**src/rtl/ddr_if_pkg.sv**
```systemverilog
// Shared definitions for the DDR request/acknowledge interface, used by the
// burst master and by simple_ddr_ctrl.
package ddr_if_pkg;

  localparam int unsigned DDR_ADDR_WIDTH = 28;
  localparam int unsigned DDR_DATA_WIDTH = 128;

  typedef enum logic [2:0] {
    IDLE   = 3'd0,
    WFETCH = 3'd1,
    REQ    = 3'd2,
    RHOLD  = 3'd3,
    DONE   = 3'd4
  } burst_state_t;

endpackage

```
**src/rtl/ddr_ack_watchdog.sv**
```systemverilog
// Counts cycles spent waiting for mem_ack; timeout fires in the
// ACK_TIMEOUT-th enabled cycle after a clear.
module ddr_ack_watchdog #(
  parameter int unsigned ACK_TIMEOUT = 255
) (
  input  logic clk,
  input  logic reset_n,
  input  logic clr,
  input  logic en,
  output logic timeout
);

  localparam int unsigned CW = (ACK_TIMEOUT < 2) ? 1 : $clog2(ACK_TIMEOUT);
  localparam logic [CW-1:0] LIMIT = CW'(ACK_TIMEOUT - 1);

  logic [CW-1:0] count;

  always_ff @(posedge clk) begin
    if (!reset_n) begin
      count <= '0;
    end else if (clr) begin
      count <= '0;
    end else if (en && (count != LIMIT)) begin
      count <= count + 1'b1;
    end
  end

  assign timeout = en && (count == LIMIT);

endmodule

```
**src/rtl/ddr_burst_master.sv**
```systemverilog
// Burst initiator for the simple_ddr_ctrl mem_* interface: one single-word
// request per word at incrementing addresses, fed from / drained to streams.
module ddr_burst_master
  import ddr_if_pkg::*;
#(
  parameter int unsigned ADDR_WIDTH  = DDR_ADDR_WIDTH,
  parameter int unsigned DATA_WIDTH  = DDR_DATA_WIDTH,
  parameter int unsigned LEN_WIDTH   = 16,
  parameter int unsigned ACK_TIMEOUT = 255
) (
  input  logic                  clk,
  input  logic                  reset_n,
  input  logic                  cmd_valid,
  output logic                  cmd_ready,
  input  logic [ADDR_WIDTH-1:0] cmd_addr,
  input  logic [LEN_WIDTH-1:0]  cmd_len,
  input  logic                  cmd_we,
  input  logic [DATA_WIDTH-1:0] wr_data,
  input  logic                  wr_valid,
  output logic                  wr_ready,
  output logic [DATA_WIDTH-1:0] rd_data,
  output logic                  rd_valid,
  input  logic                  rd_ready,
  output logic [ADDR_WIDTH-1:0] mem_addr,
  output logic [DATA_WIDTH-1:0] mem_wdata,
  output logic                  mem_we,
  output logic                  mem_req,
  input  logic                  mem_ack,
  input  logic [DATA_WIDTH-1:0] mem_rdata,
  output logic                  busy,
  output logic                  done,
  output logic                  err
);

  burst_state_t         state, state_next;
  logic [LEN_WIDTH-1:0] remaining;
  logic                 we_q;
  logic                 accept, advance, load_wdata, capture_rdata, set_err;
  logic                 wd_timeout;
  logic                 last_word;

  assign last_word = (remaining == LEN_WIDTH'(1));
  assign cmd_ready = (state == IDLE);
  assign busy      = (state != IDLE);
  assign wr_ready  = (state == WFETCH);

  ddr_ack_watchdog #(
    .ACK_TIMEOUT(ACK_TIMEOUT)
  ) u_watchdog (
    .clk    (clk),
    .reset_n(reset_n),
    .clr    (state != REQ),
    .en     (state == REQ),
    .timeout(wd_timeout)
  );

  always_comb begin
    state_next    = state;
    accept        = 1'b0;
    advance       = 1'b0;
    load_wdata    = 1'b0;
    capture_rdata = 1'b0;
    set_err       = 1'b0;
    unique case (state)
      IDLE: begin
        if (cmd_valid) begin
          accept = 1'b1;
          if (cmd_len == '0)  state_next = DONE;
          else if (cmd_we)    state_next = WFETCH;
          else                state_next = REQ;
        end
      end
      WFETCH: begin
        if (wr_valid) begin
          load_wdata = 1'b1;
          state_next = REQ;
        end
      end
      REQ: begin
        // An ack arriving in the timeout cycle still completes the word.
        if (mem_ack) begin
          if (we_q) begin
            advance    = 1'b1;
            state_next = last_word ? DONE : WFETCH;
          end else begin
            capture_rdata = 1'b1;
            state_next    = RHOLD;
          end
        end else if (wd_timeout) begin
          set_err    = 1'b1;
          state_next = DONE;
        end
      end
      RHOLD: begin
        if (rd_ready) begin
          advance    = 1'b1;
          state_next = last_word ? DONE : REQ;
        end
      end
      DONE:    state_next = IDLE;
      default: state_next = IDLE;
    endcase
  end

  // Handshake outputs are registered copies of the next state so they are
  // glitch-free toward the controller and the stream sink.
  always_ff @(posedge clk) begin
    if (!reset_n) begin
      state     <= IDLE;
      remaining <= '0;
      we_q      <= 1'b0;
      mem_addr  <= '0;
      mem_wdata <= '0;
      rd_data   <= '0;
      mem_req   <= 1'b0;
      mem_we    <= 1'b0;
      rd_valid  <= 1'b0;
      done      <= 1'b0;
      err       <= 1'b0;
    end else begin
      state    <= state_next;
      mem_req  <= (state_next == REQ);
      mem_we   <= (state_next == REQ) && (accept ? cmd_we : we_q);
      rd_valid <= (state_next == RHOLD);
      done     <= (state_next == DONE);
      if (accept) begin
        mem_addr  <= cmd_addr;
        remaining <= cmd_len;
        we_q      <= cmd_we;
        err       <= 1'b0;
      end
      if (advance) begin
        mem_addr  <= mem_addr + 1'b1;
        remaining <= remaining - 1'b1;
      end
      if (set_err)       err       <= 1'b1;
      if (load_wdata)    mem_wdata <= wr_data;
      if (capture_rdata) rd_data   <= mem_rdata;
    end
  end

endmodule

```
**config.mk**
```make
export PLATFORM = ihp-sg13g2
export DESIGN_NAME = ddr_burst_master
export DESIGN_NICKNAME = d
export VERILOG_FILES = /design/src/rtl/ddr_if_pkg.sv /design/src/rtl/ddr_ack_watchdog.sv /design/src/rtl/ddr_burst_master.sv
export SDC_FILE = /design/constraint.sdc
export NUM_CORES = 1
export LEC_CHECK = 0
export ABC_CLOCK_PERIOD_IN_PS = 2300
export BUFFER_PORTS_ARGS = -buffer_cell sg13g2_buf_2
export CAP_MARGIN = 40
export CORE_MARGIN = 20
export CORE_UTILIZATION = 52
export CTS_BUF_LIST = sg13g2_buf_8
export DETAILED_ROUTE_END_ITERATION = 6
export PLACE_DENSITY = 0.91
export SLEW_MARGIN = 20
export SYNTH_ARGS = -nofsm -noshare
export SYNTH_HDL_FRONTEND = slang
export SYNTH_HIERARCHICAL = 1
export SYNTH_SLANG_ARGS = --single-unit
```
**constraint.sdc**
```tcl
create_clock -name clk -period 2.3 [get_ports clk]
set_clock_uncertainty 0.05 [all_clocks]
set_input_delay 0.23 -clock clk [delete_from_list [all_inputs] [get_ports clk]]
set_output_delay 0.23 -clock clk [all_outputs]
set_load 0.005 [all_outputs]
```
# After elaboration in Yosys (flattened, before gate mapping)
# Index checks and enable logic that the tools add are counted.
# word_totals
regBits,317
output_inout_bits,292
in_bits,307
# classes
reduce_logical,9
mux,32
n_addsub,3
n_eq_ne,10
n_bitwise,1
# op_table
op,count
two-way mux 28 bit,2
two-way mux 16 bit,2
adder 28 x 1 -> 28 bit (second input constant),1
two-way mux 3 bit,9
== test 16 x 1 -> 1 bit (second input constant),1
zero test 16 bit,1
two-way mux 1 bit,16
subtractor 16 x 1 -> 16 bit (second input constant),1
== test 3 x 2 -> 1 bit (second input constant),4
case mux 3 bit (4 select lines),1
adder 8 x 1 -> 8 bit (second input constant),1
== test 8 bit (second input constant),1
inequality test 8 bit (second input constant),1
nonzero test 2 bit,2
== test 3 x 1 -> 1 bit (second input constant),1
== test 3 bit (second input constant),1
logical AND 1 bit,3
zero test 3 bit,1
inequality test 3 x 2 -> 1 bit (second input constant),1
nonzero test 3 bit,1
two-way mux 2 bit,1
case mux 1 bit (2 select lines),1
OR reduction 2 bit,1
inverter 1 bit,1

# Longest topological paths before layout
# Gate-level depths: netlist of run 1.
# depth
ltp_word,7
mapped_depth,10

# Modules after synthesis
# Netlist of run 1, hierarchy kept.
# by_module_without_submodules
mod,cells_per_inst,seq_area_each_um2,area_each_um2,n_inst
ddr_burst_master,1239,15088.6,26157.3,1
ddr_ack_watchdog,44,391.9,747.5,1

# Worst setup path before layout of run 1
# Ideal clock, no wire load.
# synth_path
path_type,reg2reg
start,reg state[0]
end,reg mem_req
arrival_ns,1.145
setup_time_ns,0.127
required_time_ns,2.123
period_less_slack_ns,1.321
path_buffers,0
stages_incl_launch_ff,11
setup_slack_ns,0.979
cell_sequence,dfrbpq_1 > nor2_2 > nand2_1 > inv_1 > inv_1 > nor4_1 > nor2b_1 > or4_1 > a21oi_1 > a221oi_1 > nor2_1
# synth_between
elab_chain_len,6
# synth_rtl
item,line_no,source
start: declaration,ddr_burst_master.sv:35,"burst_state_t state, state_next;"
start signal: assignment,ddr_burst_master.sv:121,state <= state_next;
== test 3 x 2 -> 1 bit,ddr_burst_master.sv:53,".en (state == REQ),"
logical AND 1 bit,ddr_ack_watchdog.sv:28,assign timeout = en && (count == LIMIT);
via wd_timeout,ddr_burst_master.sv:39,logic wd_timeout;
two-way mux 3 bit,ddr_burst_master.sv:89,end else if (wd_timeout) begin
two-way mux 3 bit,ddr_burst_master.sv:81,if (mem_ack) begin
case mux 3 bit (4 select lines),ddr_burst_master.sv:64,unique case (state)
== test 3 x 2 -> 1 bit,ddr_burst_master.sv:122,mem_req <= (state_next == REQ);
end signal: assignment,ddr_burst_master.sv:122,
end: declaration,ddr_burst_master.sv:27,"output logic mem_req,"
# The timed path passes the listed nets, and every way through them passes these cells.
# A chain may end at the register's enable or synchronous reset.

# Final worst setup path of run 1
# layout_path
start,reg state[0]
end,reg mem_wdata[59]
# layout_between
elab_chain_len,2
# layout_rtl
item,line_no,source
== test 3 x 1 -> 1 bit,ddr_burst_master.sv:64,
two-way mux 1 bit,ddr_burst_master.sv:64,
end signal: assignment,ddr_burst_master.sv:137,if (load_wdata) mem_wdata <= wr_data;
end: declaration,ddr_burst_master.sv:25,"output logic [DATA_WIDTH-1:0] mem_wdata,"
# No other way between the ends.

==> results of run 1 <==
## layout by cell type, fill, tap and decap left out, drive strengths merged, types with 9 or more instances in the layout
master	synthesis	layout
a22oi	24	24
nand2b	12	12
nand2	29	29
tiehi	2	316
mux2	267	267
o21ai	23	23
nor4	17	17
a21oi	48	48
and2	273	273
a21o	9	9
dfrbpq	316	316
buf	94	777
nor2b	12	12
nor2	38	38
nand3	26	26
nand4	12	12
nor3	25	25
inv	19	20
## final cells by class
type / instances / area, sq um / share of cell area [%]
Clock buffer: 49 / 1160 / 3.21
Clock inverter: 1 / 10.9 / 0.0303
Inverter: 19 / 105 / 0.293
Multi-Input combinational cell: 852 / 10500 / 29.1
Sequential cell: 316 / 15500 / 43.0
Tie cell: 316 / 2290 / 6.38
Timing Repair Buffer: 728 / 6440 / 17.9
## cells by family after synthesis
group	after synthesis	synth area share [%]
simple gates	470	16.5
mux	267	18.0
xor+xnor	3	0.162
compound gates	112	4.24
flops	316	57.5
other cells	2	0.0540
buf+inv	113	3.47
## how the worst min path moves through the flow
stage | slack, ns | start | endpoint | depth (start not counted)
floorplan | 0.25 | remaining[7] | remaining[7] | 2
global route | 0.07 | cmd_addr[7] | mem_addr[7] | 3
detailed placement | 0.27 | remaining[7] | remaining[7] | 2
CTS | 0.07 | cmd_addr[7] | mem_addr[7] | 3
global placement | 0.27 | mem_addr[18] | mem_addr[18] | 2
finish | 0.09 | cmd_addr[7] | mem_addr[7] | 3
## worst min-delay path, stage by stage
cell	delay, ns
buf_2	0.07
nand2_1	0.04
a21oi_1	0.05
## power groups by stage
stage | clock (uW) | sequential [uW] | combinational (uW)
floorplan | 0 | 8100 | 978
global placement | 0 | 8140 | 1580
detailed placement | 0 | 8150 | 1630
CTS | 2950 | 8080 | 1650
global route | 3140 | 8100 | 1800
finish | 2940 | 8080 | 1670
## state kept, by name, indices dropped and copies added, names as in the netlist
signal            cells
done                  1
err                   1
mem_addr             28
mem_req               1
mem_wdata           128
mem_we                1
rd_data             128
rd_valid              1
remaining            16
state                 2
u_watchdog/count      8
we_q                  1
## stage by stage
| step | hold slack [ns] | util [%] | instance area, sq um | worst slack (ns) | instances |
|---|---|---|---|---|---|
| finish | 0.0899 | 71.0 | 36000 | 0.542 | 2281 |
| floorplan | 0.252 | - | 29200 | 0.979 | 1597 |
| global route | 0.0655 | 71.0 | 36000 | 0.356 | 2281 |
| CTS | 0.0748 | 71.0 | 36000 | 0.463 | 2281 |
| detailed placement | 0.269 | 68.7 | 34800 | 0.511 | 2231 |
| global placement | 0.274 | 68.7 | 34800 | 0.595 | 2230 |
## metal layers
metal	global-route usage, %	vias up
Metal1	-	6359
Metal2	32.4	5900
Metal3	20.0	413
Metal4	0.324	0
Metal5	0	-
==> summary.md, run 1 <==
| Metric | Value |
|---|---|
| CTS tree | `done` |
| Port bufs | `598` |
| Cts bufs inserted | `49` |
| Syn Area/Cell | `21.0 sq um` |
| Remaining antenna violation count | `0` |
| Initial drt markers | `803` |
| Worst path depth | `7` |
| Req. time, crit path | `2.42 ns` |
| Post-CTS Hold Buffers | `0` |
| Top delay family on crit path | `simple AND/OR/NAND/NOR gates` |
| Worst path slowest cell | `nand2_1` |
| Pwr/cell area | `353 nW/um^2` |
| Setup CP Type | `reg -> reg` |
| Routed WL | `73,300 microns` |
| Crit-path cells | `nor2b_1 > and2_1 > nand2_1 > buf_1 > buf_1 > mux2_1 > and2_1` |
| CP Max Fanout | `7` |
| CTS clk-pin slew, worst paths | `0.03 ns` |
| Ys Warns | `4` |
| # DRC | `0` |
| Max-fanout violation count | `0` |
| Top_reg_cell synth | `dfrbpq_1` |
| Area Growth Syn to Fin | `33.7%` |
| Unrepaired setup endpoints after global routing | `no` |
| Share of layout cells above drive strength 1 | `30.0%` |
| Flops & latches, synth | `316` |
| Die Ht | `267 microns` |
| DR pass1 iterations | `5` |
| Vias | `12,672` |
| Synthesized area | `26,900 sq um` |
| Latest clock arrival within the worst-skew pair | `0.29 ns` |
| Largest net degree at the start of global routing | `9` |
| Final Cycle Share | `76.4%` |
| FF-to-FF path depth | `7` |
| Top cells by area, synth | `dfrbpq_1 (58%), mux2_1 (18%), and2_1 (9.2%), a21oi_1 (1.6%), buf_2 (1.3%)` |
| Top Ports | `599` |
| Startpoint types | `register` |
| R2r setup slk | `0.54 ns` |
| Setup Buffers After CTS | `0` |
| N_taps | `0` |
| Net Sw Power | `2330 uW` |
| Crit-path max cell delay | `0.30 ns` |
| Area fraction of the dominant cell type after synthesis | `57.5%` |
| RR Startpoint | `state[0]` |
| # fillers | `2,135` |
| Achievable frequency | `0.569 GHz` |
| Min Tclk post-route | `1.76 ns` |
| Status | `finished, final reports clean` |
| Commonest cells post-synth | `dfrbpq_1 (316), and2_1 (273), mux2_1 (267)` |
| Critical Path End | `mem_wdata[59]` |
| R2r endpoint | `mem_wdata[59]` |
| Switching Fraction | `18.3%` |
| Count leader, synth | `dfrbpq_1` |
| Drt via density | `5.56` |
| Worst hold path type | `in -> reg` |
| Crit. End Element | `register` |
| Worst Tran Pin Value | `0.443 ns` |
| Lkg Pwr | `1.19 uW` |
| Die footprint | `71,500 sq um` |
| Number of core rows | `59` |
| Routed len/inst | `32.1 microns` |
| Core Area | `50,600 sq um` |
| Nets@finish | `2,589` |
| Routability congestion estimate | `0.677` |
| Setup violations, final | `0` |
| Metal2 WL | `38,600 microns` |
| Critical path data arrival time | `1.87 ns` |
| CTS HTree Levels | `3` |
| Metal4 WL | `2770 microns` |
| Initial Util | `53.1%` |
| Post-Synthesis Cells | `1,283` |
| Number of antenna violations at the first check in global routing | `0` |
| Largest area contributor in the netlist | `dfrbpq_1` |
| Power Internal | `10,400 uW` |
| Clock sink count | `316` |
| Clock power share | `23.2%` |
| Worst VDD drop | `4.47 mV` |
| First-pass GRT wire length | `105,000 microns` |
| Ant diodes | `0` |
| Global route overflow | `0` |
| GR Util All Layers | `12.9%` |
| CTS root buf | `buf_8` |
| Vias in the first global route | `12,765` |
| Slew Viols, Final | `0` |
| CTS resizes | `0` |
| Die Wd | `267 microns` |
| Seq/Total Area, Yosys | `57.5%` |
| Comb pwr share | `13.2%` |
| WP buf/inv | `2` |
| Critical Path Source | `state[0]` |
| Final setup TNS | `0 ns` |
| Max-slew headroom | `82.3%` |
| Metal3 routed WL | `31,900 microns` |
| Max-Cap Viols | `0` |
| Flop pwr share | `63.6%` |
| Synth unique cells | `37` |
| Clk buf depth | `3` |
| Final hold vios | `0` |
| Pwr Total | `12,700 uW` |
| DP HPWL | `60,600 microns` |
| Top sig layer | `Metal4` |
No activity file was read; power rests on OpenSTA's default activity.
==> inputs of run 2 (changes only) <==
ABC_CLOCK_PERIOD_IN_PS = 1560   (was 2300)
CORE_UTILIZATION = 47   (was 52)
PLACE_DENSITY = 0.87   (was 0.91)
clock period = 1.56 ns   (was 2.3 ns; I/O delays follow)
==> summary.md, run 2 (synthesis results as in run 1) <==
| Metric | Value |
|---|---|
| Initial Util | `48.0%` |
| FF-to-FF path depth | `10` |
| Commonest non-fill, non-tap cell in the layout | `buf_2` |
| Area after DPL | `35,000 sq um` |
| Achievable frequency | `0.682 GHz` |
| Metal3 routed WL | `32,300 microns` |
| # DRC | `0` |
| Slew Viols, Final | `0` |
| Share of layout cells above drive strength 1 | `30.9%` |
| Final Cycle Share | `93.9%` |
| RR Startpoint | `state[0]` |
| Die footprint | `78,000 sq um` |
| Min-delay src | `cmd_addr[9]` |
| DR pass1 iterations | `4` |
| Worst Hold Path EP | `mem_addr[9]` |
| Core Area | `56,000 sq um` |
| Vias in the first global route | `13,130` |
| Unrepaired setup endpoints after global routing | `yes` |
| Routed WL | `72,100 microns` |
| Initial drt markers | `831` |
| First-pass GRT wire length | `102,000 microns` |
| Status | `finished, final reports clean` |
| Max-fanout violation count | `0` |
| CTS clk-pin slew, worst paths | `0.03 ns` |
| Number of antenna violations at the first check in global routing | `0` |
| Setup violations, final | `0` |
| CTS root buf | `buf_8` |
| Worst Hold Depth | `3` |
| Routability congestion estimate | `0.619` |
| Ant diodes | `0` |
| Clk buf depth | `3` |
| Top Ports | `599` |
| R2r endpoint | `mem_req` |
| Max-Cap Viols | `0` |
| Worst Tran Pin Value | `0.361 ns` |
| Req. time, crit path | `1.66 ns` |
| Final hold vios | `0` |
| DP HPWL | `60,500 microns` |
| Routed len/inst | `31.2 microns` |
| Lkg Pwr | `1.49 uW` |
| Vias | `12,421` |
| Latest clock arrival within the worst-skew pair | `0.29 ns` |
| Number of core rows | `62` |
| Global route overflow | `0` |
| GR Util All Layers | `11.5%` |
| R2r setup slk | `0.09 ns` |
| Top sig layer | `Metal4` |
| Startpoint types | `register` |
| Max-slew headroom | `85.6%` |
| Crit. End Element | `register` |
| Clock sink count | `316` |
| Remaining antenna violation count | `0` |
| Critical path data arrival time | `1.57 ns` |
| Port bufs | `598` |
| Area Growth Syn to Fin | `34.8%` |
| Cts bufs inserted | `49` |
| Die Wd | `279 microns` |
| Biggest regs | `mem_wdata (128), rd_data (128), mem_addr (28)` |
| Die Ht | `279 microns` |
| Design Area, Final | `36,300 sq um` |
| CTS HTree Levels | `3` |
| Min Tclk post-route | `1.47 ns` |
| Worst VDD drop | `5.24 mV` |
| Metal4 WL | `2840 microns` |
| CP Max Fanout | `6` |
| Largest net degree at the start of global routing | `9` |
| Worst hold path type | `in -> reg` |
| Commonest non-fill, non-tap cells in the layout | `buf_2 (625), dfrbpq_1 (316), tiehi (316)` |
| Metal2 WL | `37,000 microns` |
| Setup CP Type | `reg -> reg` |
| Drt via density | `5.38` |
| Nets@finish | `2,615` |
| Final setup TNS | `0 ns` |
| N_taps | `0` |
| CTS tree | `done` |
| Pwr/cell area | `517 nW/um^2` |
## run 2: cell count changes in the layout (fill, tap and decap cells not counted), sizes merged
cell / change
dlygate4sd3: +1
buf: +25
inv: +1
## run 2: critical path: stages, from the launching register on
cell and delay [ns]:
dfrbpq_1 0.23, nor2_2 0.11, nand2_1 0.08, inv_1 0.05, inv_1 0.04, nor4_1 0.15, nor2b_2 0.17, or4_1 0.10
a21oi_1 0.07, a221oi_1 0.18, nor2_1 0.09
## run 2: worst max-delay path by stage
stage	endpoint	cells past startpoint	startpoint
2_1_floorplan	mem_req	10	state[0]
3_3_place_gp	rd_data[71]	7	state[0]
3_5_place_dp	mem_wdata[76]	7	state[0]
4_1_cts	rd_data[78]	7	state[0]
5_1_grt	rd_data[97]	8	state[0]
6_report	mem_req	10	state[0]
## run 2: layer usage
metal   up-vias  global-route usage, %
Metal1     6406                      -
Metal2     5677                   27.7
Metal3      338                   18.4
Metal4        0                  0.928
Metal5        -                      0
## run 2: power by group
part | internal [uW] | switching (uW)
Sequential | 11700 | 248
Combinational | 1340 | 1160
Clock | 2320 | 2000
Total | 15300 | 3410
## run 2: final cells by class
class	count	area, sq um
sequential	316	15500
clock buffer	49	1160
tie	316	2290
inverter	19	105
clock inverter	2	14.5
fill	2657	19800
timing repair buffer	754	6720
multi-input combinational	852	10500
## run 2: per-stage QoR
stage	setup WS [ns]	util, %	hold WS, ns	std cells	power [uW]
global placement	0.172	62.5	0.263	2254	14400
CTS	0.0637	64.7	0.0169	2306	18700
finish	0.0945	64.7	0.0444	2308	18700
detailed placement	0.0697	62.5	0.277	2254	14500
global route	-0.0106	64.7	0.00498	2308	19300
floorplan	0.239	-	0.212	1597	13400
## run 2: timing repair
action,in CTS,in global routing
endpoints found under the hold margin,1,0
resized for setup,0,6
hold buffers,1,0
setup buffers,0,2
endpoints found under the setup margin,0,41
==> inputs of run 3 (changes only) <==
CORE_ASPECT_RATIO = 0.7   (was default)
==> summary.md, run 3 (synthesis results as in run 1) <==
| Metric | Value |
|---|---|
| Largest net degree at the start of global routing | `9` |
| R2r endpoint | `rd_data[32]` |
| Die footprint | `78,300 sq um` |
| Worst path depth | `8` |
| Storage cell area | `15,500 sq um` |
| Metal3 usage | `19.4%` |
| Non-Filler Instances | `2,313` |
| CP Max Fanout | `8` |
| Busiest layer in global routing | `Metal2` |
| Global route overflow | `0` |
| Achievable frequency | `0.677 GHz` |
| Max-slew headroom | `87.6%` |
| Metal2 WL | `37,700 microns` |
| Top delay family on crit path | `simple AND/OR/NAND/NOR gates` |
| Number of antenna violations at the first check in global routing | `0` |
| Remaining antenna violation count | `0` |
| Biggest regs | `mem_wdata (128), rd_data (128), mem_addr (28)` |
| Initial Util | `47.9%` |
| Area after DPL | `35,200 sq um` |
| Critical Path Source | `done` |
| DP HPWL | `61,500 microns` |
| Startpoint types | `register` |
| Multi-input logic area | `10,500 sq um` |
| Setup violations, final | `0` |
| Setup CP Type | `reg -> reg` |
| Design Area, Final | `36,400 sq um` |
| Vias | `12,795` |
| Slew Viols, Final | `0` |
| # DRC | `0` |
| Pwr/cell area | `517 nW/um^2` |
| Routability congestion estimate | `0.660` |
| GRT Metal4 Usage | `0.437%` |
| Die Wd | `326 microns` |
| Metal3 routed WL | `33,500 microns` |
| Worst hold path type | `in -> reg` |
| Routed len/inst | `31.9 microns` |
| Unrepaired setup endpoints after global routing | `no` |
| Commonest non-fill, non-tap cells in the layout | `buf_2 (628), dfrbpq_1 (316), tiehi (316)` |
| Die Ht | `240 microns` |
| Crit-path cells | `nor2_2 > nand3_1 > nand2b_2 > buf_8 > buf_4 > buf_2 > mux2_1 > and2_1` |
| CTS tree | `done` |
| Area Growth Syn to Fin | `35.3%` |
| Metal4 WL | `2560 microns` |
| FF-to-FF path depth | `8` |
| WHS | `0.0314 ns` |
| Core Area | `56,100 sq um` |
| Vias in the first global route | `13,163` |
| Min Tclk post-route | `1.48 ns` |
| Crit. End Element | `register` |
| DR pass1 iterations | `4` |
| Top Ports | `599` |
| CTS clk-pin slew, worst paths | `0.03 ns` |
| Final hold vios | `0` |
| Crit-path max cell delay | `0.24 ns` |
| DP Cell Count | `2,259` |
| Status | `finished, final reports clean` |
| Drt via density | `5.53` |
| WP buf/inv | `3` |
| CTS HTree Levels | `3` |
| Final Cycle Share | `94.7%` |
| Port bufs | `598` |
| # fillers | `2,609` |
| Worst VDD drop | `11.9 mV` |
| Commonest non-fill, non-tap cell in the layout | `buf_2` |
| Lkg Pwr | `1.50 uW` |
| Initial drt markers | `902` |
| Nets@finish | `2,619` |
| Metal2 Usage GRT | `28.3%` |
| Share of layout cells above drive strength 1 | `31.2%` |
| Cts bufs inserted | `49` |
| N_taps | `0` |
| Req. time, crit path | `1.68 ns` |
| RR Startpoint | `done` |
| Max-fanout violation count | `0` |
| Clock sink count | `316` |
| GR Util All Layers | `11.8%` |
| Clk buf depth | `3` |
| Worst path slowest cell | `dfrbpq_1` |
| First-pass GRT wire length | `106,000 microns` |
| Ant diodes | `0` |
| Worst Tran Pin Value | `0.312 ns` |
| Max-Cap Viols | `0` |
| R2r setup slk | `0.08 ns` |
| Number of core rows | `52` |
| Critical Path End | `rd_data[32]` |
| Routed WL | `73,700 microns` |
| CTS root buf | `buf_8` |
| Critical path data arrival time | `1.60 ns` |
| Latest clock arrival within the worst-skew pair | `0.29 ns` |
[run 3: repair_timing]
item,in CTS,in global routing
endpoints found under the setup margin,2,59
hold buffers,1,0
endpoints found under the hold margin,1,0
setup buffers,0,1
pin swaps,1,1
resized for setup,1,11
[run 3: power by group]
group          total [uW]  internal [uW]  switching, uW
clock network        4330           2330           2000
registers           11900          11700            264
logic                2550           1370           1180
total               18800          15400           3450
[run 3: worst min-delay path by stage]
stage,cells after the start,startpoint,to,slack (ns)
after global placement,2,remaining[7],remaining[7],0.27
after CTS,3,cmd_addr[6],mem_addr[6],0.003
after detailed placement,2,remaining[7],remaining[7],0.27
final,3,cmd_addr[6],mem_addr[6],0.03
after floorplan,2,cmd_addr[7],mem_addr[7],0.21
after global routing,3,cmd_addr[0],mem_addr[0],0.01
[run 3: worst reg2reg max path, stage delays in order (launching register included)]
cell and delay, ns:
dfrbpq_1 0.24, nor2_2 0.12, nand3_1 0.14, nand2b_2 0.16, buf_8 0.10, buf_4 0.11, buf_2 0.15, mux2_1 0.18
and2_1 0.10
[run 3: cell type report]
class / instances / share of cell area [%]
clock buffers: 49 / 3.18
clock inverters: 3 / 0.0498
tie cells: 316 / 6.30
multi-input cells: 852 / 28.9
repair buffers: 758 / 18.8
inverters: 19 / 0.289
flip-flops and latches: 316 / 42.5
[run 3: through the flow]
stage / worst slack, ns / TNS [ns] / utilization, % / power (uW)
3_5_place_dp: -0.00106 / -0.00106 / 62.6 / 14500
6_report: 0.0825 / 0 / 64.8 / 18800
2_1_floorplan: 0.239 / 0 / - / 13400
4_1_cts: 0.0196 / 0 / 64.8 / 18800
5_1_grt: 0.00277 / 0 / 64.8 / 19300
3_3_place_gp: 0.164 / 0 / 62.6 / 14400
[run 3: routing by layer]
metal   vias to the layer above  share of wire [%]
Metal3                      388                 45
Metal1                     6413                  -
Metal5                        -              0.049
Metal4                        9                3.5
Metal2                     5985                 51
